[config.mk]
export PLATFORM = ihp-sg13g2
export DESIGN_NAME = prog_loader
export DESIGN_NICKNAME = d
export VERILOG_FILES = /design/src/rtl/prog_loader_pkg.sv /design/src/rtl/uart_rx_byte.sv /design/src/rtl/prog_loader.sv
export SDC_FILE = /design/constraint.sdc
export NUM_CORES = 1
export LEC_CHECK = 0
export ABC_AREA = 1
export BUFFER_PORTS_ARGS = -buffer_cell sg13g2_buf_4
export CELL_PAD_IN_SITES_DETAIL_PLACEMENT = 0
export CELL_PAD_IN_SITES_GLOBAL_PLACEMENT = 1
export CORE_UTILIZATION = 36
export CTS_BUF_LIST = sg13g2_buf_4 sg13g2_buf_8
export DETAILED_ROUTE_END_ITERATION = 7
export PLACE_DENSITY_LB_ADDON = 0.1
export SLEW_MARGIN = 20
export SYNTH_ARGS = -nofsm -noshare
export SYNTH_HDL_FRONTEND = slang
export SYNTH_HIERARCHICAL = 1
export SYNTH_SLANG_ARGS = --single-unit
[constraint.sdc]
create_clock -name clk -period 4.4 [get_ports clk]
set_input_delay 0.88 -clock clk [delete_from_list [all_inputs] [get_ports clk]]
set_output_delay 0.88 -clock clk [all_outputs]
set_load 0.05 [all_outputs]
[src/rtl/prog_loader_pkg.sv]
// Shared state encodings and frame constants for the serial program loader.
package prog_loader_pkg;

    localparam int unsigned BITS_PER_BYTE  = 8;
    localparam int unsigned BYTES_PER_WORD = 4;

    typedef enum logic [2:0] {
        CNT_LO,
        CNT_HI,
        DATA,
        CHK,
        DONE,
        ERR
    } state_t;

    typedef enum logic [1:0] {
        RX_IDLE,
        RX_START,
        RX_BITS,
        RX_STOP
    } rx_state_t;

endpackage

[src/rtl/uart_rx_byte.sv]
// 8N1 UART byte receiver: double-flop synchroniser, mid-bit sampling, stop-bit check.
module uart_rx_byte
    import prog_loader_pkg::*;
#(
    parameter int unsigned CLK_DIV = 434
) (
    input  logic       clk,
    input  logic       rst,
    input  logic       rx,
    output logic       byte_valid,
    output logic [7:0] byte_data,
    output logic       frame_err
);

    localparam int unsigned CW = $clog2(CLK_DIV);
    localparam logic [CW-1:0] HALF_LAST = CW'(CLK_DIV / 2 - 1);
    localparam logic [CW-1:0] FULL_LAST = CW'(CLK_DIV - 1);

    rx_state_t     state, state_next;
    logic          rx_s1, rx_s2, rx_prev;
    logic [CW-1:0] baud_cnt;
    logic [2:0]    bit_cnt;
    logic [7:0]    shreg;

    always_ff @(posedge clk) begin
        if (rst) state <= RX_IDLE;
        else     state <= state_next;
    end

    always_comb begin
        state_next = state;
        case (state)
            RX_IDLE:  if (rx_prev && !rx_s2) state_next = RX_START;
            // A start bit that is high again at its midpoint was a glitch.
            RX_START: if (baud_cnt == HALF_LAST) state_next = rx_s2 ? RX_IDLE : RX_BITS;
            RX_BITS:  if (baud_cnt == FULL_LAST && bit_cnt == 3'(BITS_PER_BYTE - 1))
                          state_next = RX_STOP;
            RX_STOP:  if (baud_cnt == FULL_LAST) state_next = RX_IDLE;
            default:  state_next = RX_IDLE;
        endcase
    end

    always_ff @(posedge clk) begin
        if (rst) begin
            rx_s1      <= 1'b1;
            rx_s2      <= 1'b1;
            rx_prev    <= 1'b1;
            baud_cnt   <= '0;
            bit_cnt    <= '0;
            shreg      <= '0;
            byte_data  <= '0;
            byte_valid <= 1'b0;
            frame_err  <= 1'b0;
        end else begin
            rx_s1      <= rx;
            rx_s2      <= rx_s1;
            rx_prev    <= rx_s2;
            byte_valid <= 1'b0;
            frame_err  <= 1'b0;
            if (state != state_next || baud_cnt == FULL_LAST) baud_cnt <= '0;
            else                                              baud_cnt <= baud_cnt + 1'b1;
            case (state)
                RX_BITS: if (baud_cnt == FULL_LAST) begin
                    shreg   <= {rx_s2, shreg[7:1]};
                    bit_cnt <= bit_cnt + 1'b1;
                end
                RX_STOP: if (baud_cnt == FULL_LAST) begin
                    if (rx_s2) begin
                        byte_valid <= 1'b1;
                        byte_data  <= shreg;
                    end else begin
                        frame_err  <= 1'b1;
                    end
                end
                default: bit_cnt <= '0;
            endcase
        end
    end

endmodule

[src/rtl/prog_loader.sv]
// Serial program loader: UART image -> instruction-memory writes, holds the core until done.
// Optional trailing XOR checksum byte enabled by defining PROG_LOADER_CHECKSUM_EN.
module prog_loader
    import prog_loader_pkg::*;
#(
    parameter int unsigned CLK_DIV = 434,
    parameter int unsigned ADDR_W  = 10
) (
    input  logic              clk,
    input  logic              rst,
    input  logic              rx,
    output logic              im_we,
    output logic [ADDR_W-1:0] im_addr,
    output logic [31:0]       im_wdata,
    output logic              cpu_run,
    output logic              busy,
    output logic              err
);

    localparam int unsigned BUF_W    = BITS_PER_BYTE * (BYTES_PER_WORD - 1);
    localparam logic [1:0]  LAST_IDX = 2'(BYTES_PER_WORD - 1);
`ifdef PROG_LOADER_CHECKSUM_EN
    localparam state_t AFTER_DATA = CHK;
`else
    localparam state_t AFTER_DATA = DONE;
`endif

    state_t            state, state_next;
    logic              byte_valid, frame_err;
    logic [7:0]        byte_data;
    logic [7:0]        cnt_lo;
    logic [15:0]       n_words, word_cnt, word_cnt_inc;
    logic [1:0]        byte_idx;
    logic [BUF_W-1:0]  word_buf;
    logic [ADDR_W-1:0] addr_next;
    logic              write_word;
`ifdef PROG_LOADER_CHECKSUM_EN
    logic [7:0]        csum;
`endif

    uart_rx_byte #(.CLK_DIV(CLK_DIV)) u_rx (
        .clk        (clk),
        .rst        (rst),
        .rx         (rx),
        .byte_valid (byte_valid),
        .byte_data  (byte_data),
        .frame_err  (frame_err)
    );

    always_ff @(posedge clk) begin
        if (rst) state <= CNT_LO;
        else     state <= state_next;
    end

    always_comb begin
        state_next   = state;
        write_word   = 1'b0;
        word_cnt_inc = word_cnt + 16'd1;
        case (state)
            CNT_LO: if (frame_err) state_next = ERR;
                    else if (byte_valid) state_next = CNT_HI;
            CNT_HI: if (frame_err) state_next = ERR;
                    else if (byte_valid)
                        state_next = ({byte_data, cnt_lo} == 16'd0) ? AFTER_DATA : DATA;
            DATA:   if (frame_err) state_next = ERR;
                    else if (byte_valid && byte_idx == LAST_IDX) begin
                        write_word = 1'b1;
                        if (word_cnt_inc == n_words) state_next = AFTER_DATA;
                    end
`ifdef PROG_LOADER_CHECKSUM_EN
            CHK:    if (frame_err) state_next = ERR;
                    else if (byte_valid) state_next = (byte_data == csum) ? DONE : ERR;
`endif
            default: state_next = state;
        endcase
    end

    always_ff @(posedge clk) begin
        if (rst) begin
            im_we     <= 1'b0;
            im_addr   <= '0;
            im_wdata  <= '0;
            cnt_lo    <= '0;
            n_words   <= '0;
            word_cnt  <= '0;
            byte_idx  <= '0;
            word_buf  <= '0;
            addr_next <= '0;
`ifdef PROG_LOADER_CHECKSUM_EN
            csum      <= '0;
`endif
        end else begin
            im_we <= write_word;
            if (byte_valid) begin
                case (state)
                    CNT_LO: cnt_lo  <= byte_data;
                    CNT_HI: n_words <= {byte_data, cnt_lo};
                    DATA: begin
                        byte_idx <= byte_idx + 1'b1;
                        // First byte of a word ends up in the lowest lane.
                        word_buf <= {byte_data, word_buf[BUF_W-1:BITS_PER_BYTE]};
                    end
                    default: ;
                endcase
`ifdef PROG_LOADER_CHECKSUM_EN
                if (state inside {CNT_LO, CNT_HI, DATA}) csum <= csum ^ byte_data;
`endif
            end
            if (write_word) begin
                im_wdata  <= {byte_data, word_buf};
                im_addr   <= addr_next;
                addr_next <= addr_next + ADDR_W'(4);
                word_cnt  <= word_cnt_inc;
            end
        end
    end

    assign cpu_run = (state == DONE);
    assign err     = (state == ERR);
    assign busy    = (state inside {CNT_HI, DATA, CHK});

endmodule
==> results.json <==
{
  "holdCritPathClass": "reg -> reg",
  "crit_arrival_ps": 2400,
  "track_usage": 0.0600,
  "vdd_drop_max_uv": 8360,
  "p_total_uw": 3210,
  "syn_avg_cell_area_um2": 15.8,
  "drtPass1Iterations": 4,
  "via_per_inst": 5.20,
  "critical-path-top-delay-family": "simple AND/OR/NAND/NOR gates",
  "max_stage_delay_ps": 260,
  "diodes": 0,
  "drv_fanout": 1,
  "hold_depth": 1,
  "finalWirelength_um": 22000,
  "rows": 50,
  "synth_area_mm2": 0.0132,
  "violations": "max-fanout violations",
  "gr-total-overflow": 0,
  "post-route-period-util": 0.504,
  "setup_viol": 0,
  "die_w_um": 226,
  "ys_seq_area_frac": 0.569,
  "slew_violations": 0,
  "via_count": 5742,
  "clkTransAtPathRegs_ps": 30,
  "synth_area_leaders": "dfrbpq_1 57%, o21ai_1 8.1%, a21oi_1 7.8%, nand2_1 5.2%, inv_1 4.4%",
  "fin_skew_ps": 7.29,
  "nWellTaps": 0,
  "fin_crit_ps": 2220,
  "grt_pass1_wl_um": 36400,
  "path_buf_inv": 0,
  "grt_max_degree": 17,
  "postCtsSetupBuffers": 0,
  "core_mm2": 0.0361,
  "clock_path_buffers": 3,
  "final.setup.tns_ps": 0,
  "holdWs_ps": 273,
  "min-delay-start": "u_rx/rx_s1",
  "critPathSlowestCell": "dfrbpq_1",
  "finalHoldViolations": 0,
  "max_freq_mhz": 451,
  "outcome": "finished, violations left",
  "regToRegStartpoint": "word_cnt[0]",
  "die_h_um": 226,
  "nets": 1103,
  "ys_warn_count": 4,
  "yosys.area.top_type_share": 0.569,
  "path_cells": "nand3_1 -> nor3_2 -> nand4_1 -> nor3_2 -> nand3_1 -> nor3_2 -> xnor2_1 -> xnor2_1 -> nand3_1 -> nand2_2 -> nand2_2 -> nand2_1 -> nand2_2 -> nor2_2",
  "r2r_setup_slack_ps": 2180,
  "required_ps": 4580,
  "drive_above_1_share": 0.115,
  "min_to": "u_rx/rx_s2",
  "cts_resized": 0,
  "synth_common_cells": "153 x dfrbpq_1, 117 x o21ai_1, 113 x a21oi_1",
  "drc": 0,
  "start_util": 0.365,
  "cts_tree": "done",
  "synth_ff_type": "dfrbpq_1",
  "dpl_cell_area_mm2": 0.0150,
  "hpwlAfterDp_um": 16700,
  "rsz0062_at_grt": "false",
  "synth_area_leader_cell": "dfrbpq_1",
  "grt_pass1_vias": 6062,
  "drt-initial-drc-count": 166,
  "area_delta_synth_final_pct": 23.0,
  "ys_ff_latch": 153,
  "worst-setup-path-type": "reg -> reg",
  "worst_slew_pin_slew_ps": 274,
  "ios": 49,
  "gp_congestion": 0.468,
  "clk_latency_ps": 300,
  "ff2ff_path_depth": 14,
  "syn-instance-count": 836,
  "antenna_found_initial": 0,
  "cap_viol_max_count": 0,
  "port-buffer-count": 46,
  "critPathMaxFanout": 7,
  "fillers": 2221,
  "critPathLaunchType": "register",
  "ys_types": 28,
  "endpoint_kind": "register",
  "clock_sinks": 153,
  "wire_per_inst_um": 19.9,
  "power_leakage_uw": 1.31,
  "post-synth-top-count-cell": "dfrbpq_1",
  "antenna_left": 0,
  "clockRootBuffer": "buf_8",
  "cts-buffers-inserted": 49,
  "power.density_mw_per_mm2": 198,
  "reg2reg_to": "state[2]",
  "die-area_mm2": 0.0512,
  "slew_headroom": 0.891,
  "ctsHoldBuffers": 0,
  "fin_area_mm2": 0.0162,
  "htreeDepth": 5
}
==> stage by stage <==
stage,worst slack [ps],utilization,std cells
5_1_grt,1840,0.449,1105
6_report,2180,0.449,1105
2_1_floorplan,2570,-,988
3_5_place_dp,2160,0.416,1049
3_3_place_gp,2210,0.416,1049
4_1_cts,2150,0.449,1105
==> cell usage in the layout (no fill, tap or decap), types with 35 or more instances in the layout <==
master / n
a21oi_1: 113
nor2_1: 63
tiehi: 153
buf_1: 59
buf_8: 49
buf_4: 46
nand3_1: 35
inv_1: 114
o21ai_1: 117
nand2_1: 94
dfrbpq_1: 153
==> routing by layer <==
layer	wire (um)	vias to the layer above	track usage
Metal2	11500	2462	0.139
Metal3	10400	23	0.104
Metal5	2	-	0
Metal1	-	3255	-
Metal4	100	2	0
==> cell families (layout without fill, tap and decap cells) <==
family | after synthesis | in the layout | synth area share
and+or+nand+nor | 279 | 279 | 0.180
AOI/OAI and AO/OA | 230 | 230 | 0.158
xor gates and xnor gates | 14 | 14 | 0.0154
DFF | 153 | 153 | 0.569
buffers and inverters | 157 | 274 | 0.0760
other | 3 | 155 | 0.00165
==> area by class of cell <==
| type | count | area (um2) | share of cell area |
|---|---|---|---|
| inverter | 113 | 640 | 0.0395 |
| tie | 155 | 1120 | 0.0694 |
| multi-input combinational | 523 | 4660 | 0.287 |
| timing repair buffer | 105 | 1100 | 0.0676 |
| clock buffer | 49 | 1160 | 0.0713 |
| sequential | 153 | 7500 | 0.462 |
| clock inverter | 7 | 38.1 | 0.00235 |
==> how the worst max path moves through the flow <==
stage / cells after the start / endpoint / start / slack (ps)
3_5_place_dp: 14 / state[2] / word_cnt[0] / 2160
6_report: 14 / state[2] / word_cnt[0] / 2180
4_1_cts: 14 / state[2] / word_cnt[0] / 2150
5_1_grt: 14 / state[2] / word_cnt[0] / 1840
2_1_floorplan: 16 / state[2] / word_cnt[0] / 2570
3_3_place_gp: 14 / state[2] / word_cnt[0] / 2210
==> state kept, by name (all words and copies together), names as in the netlist, 9 cells and up <==
signal,count
im_wdata,32
word_buf,24
n_words,16
word_cnt,16
u_rx/baud_cnt,9
==> where the power goes <==
| group | internal, uW | switching, uW |
|---|---|---|
| logic | 15.2 | 49.0 |
| clock network | 819 | 430 |
| registers | 1890 | 4.51 |
Note: power is estimated with default switching activity, not from simulation.
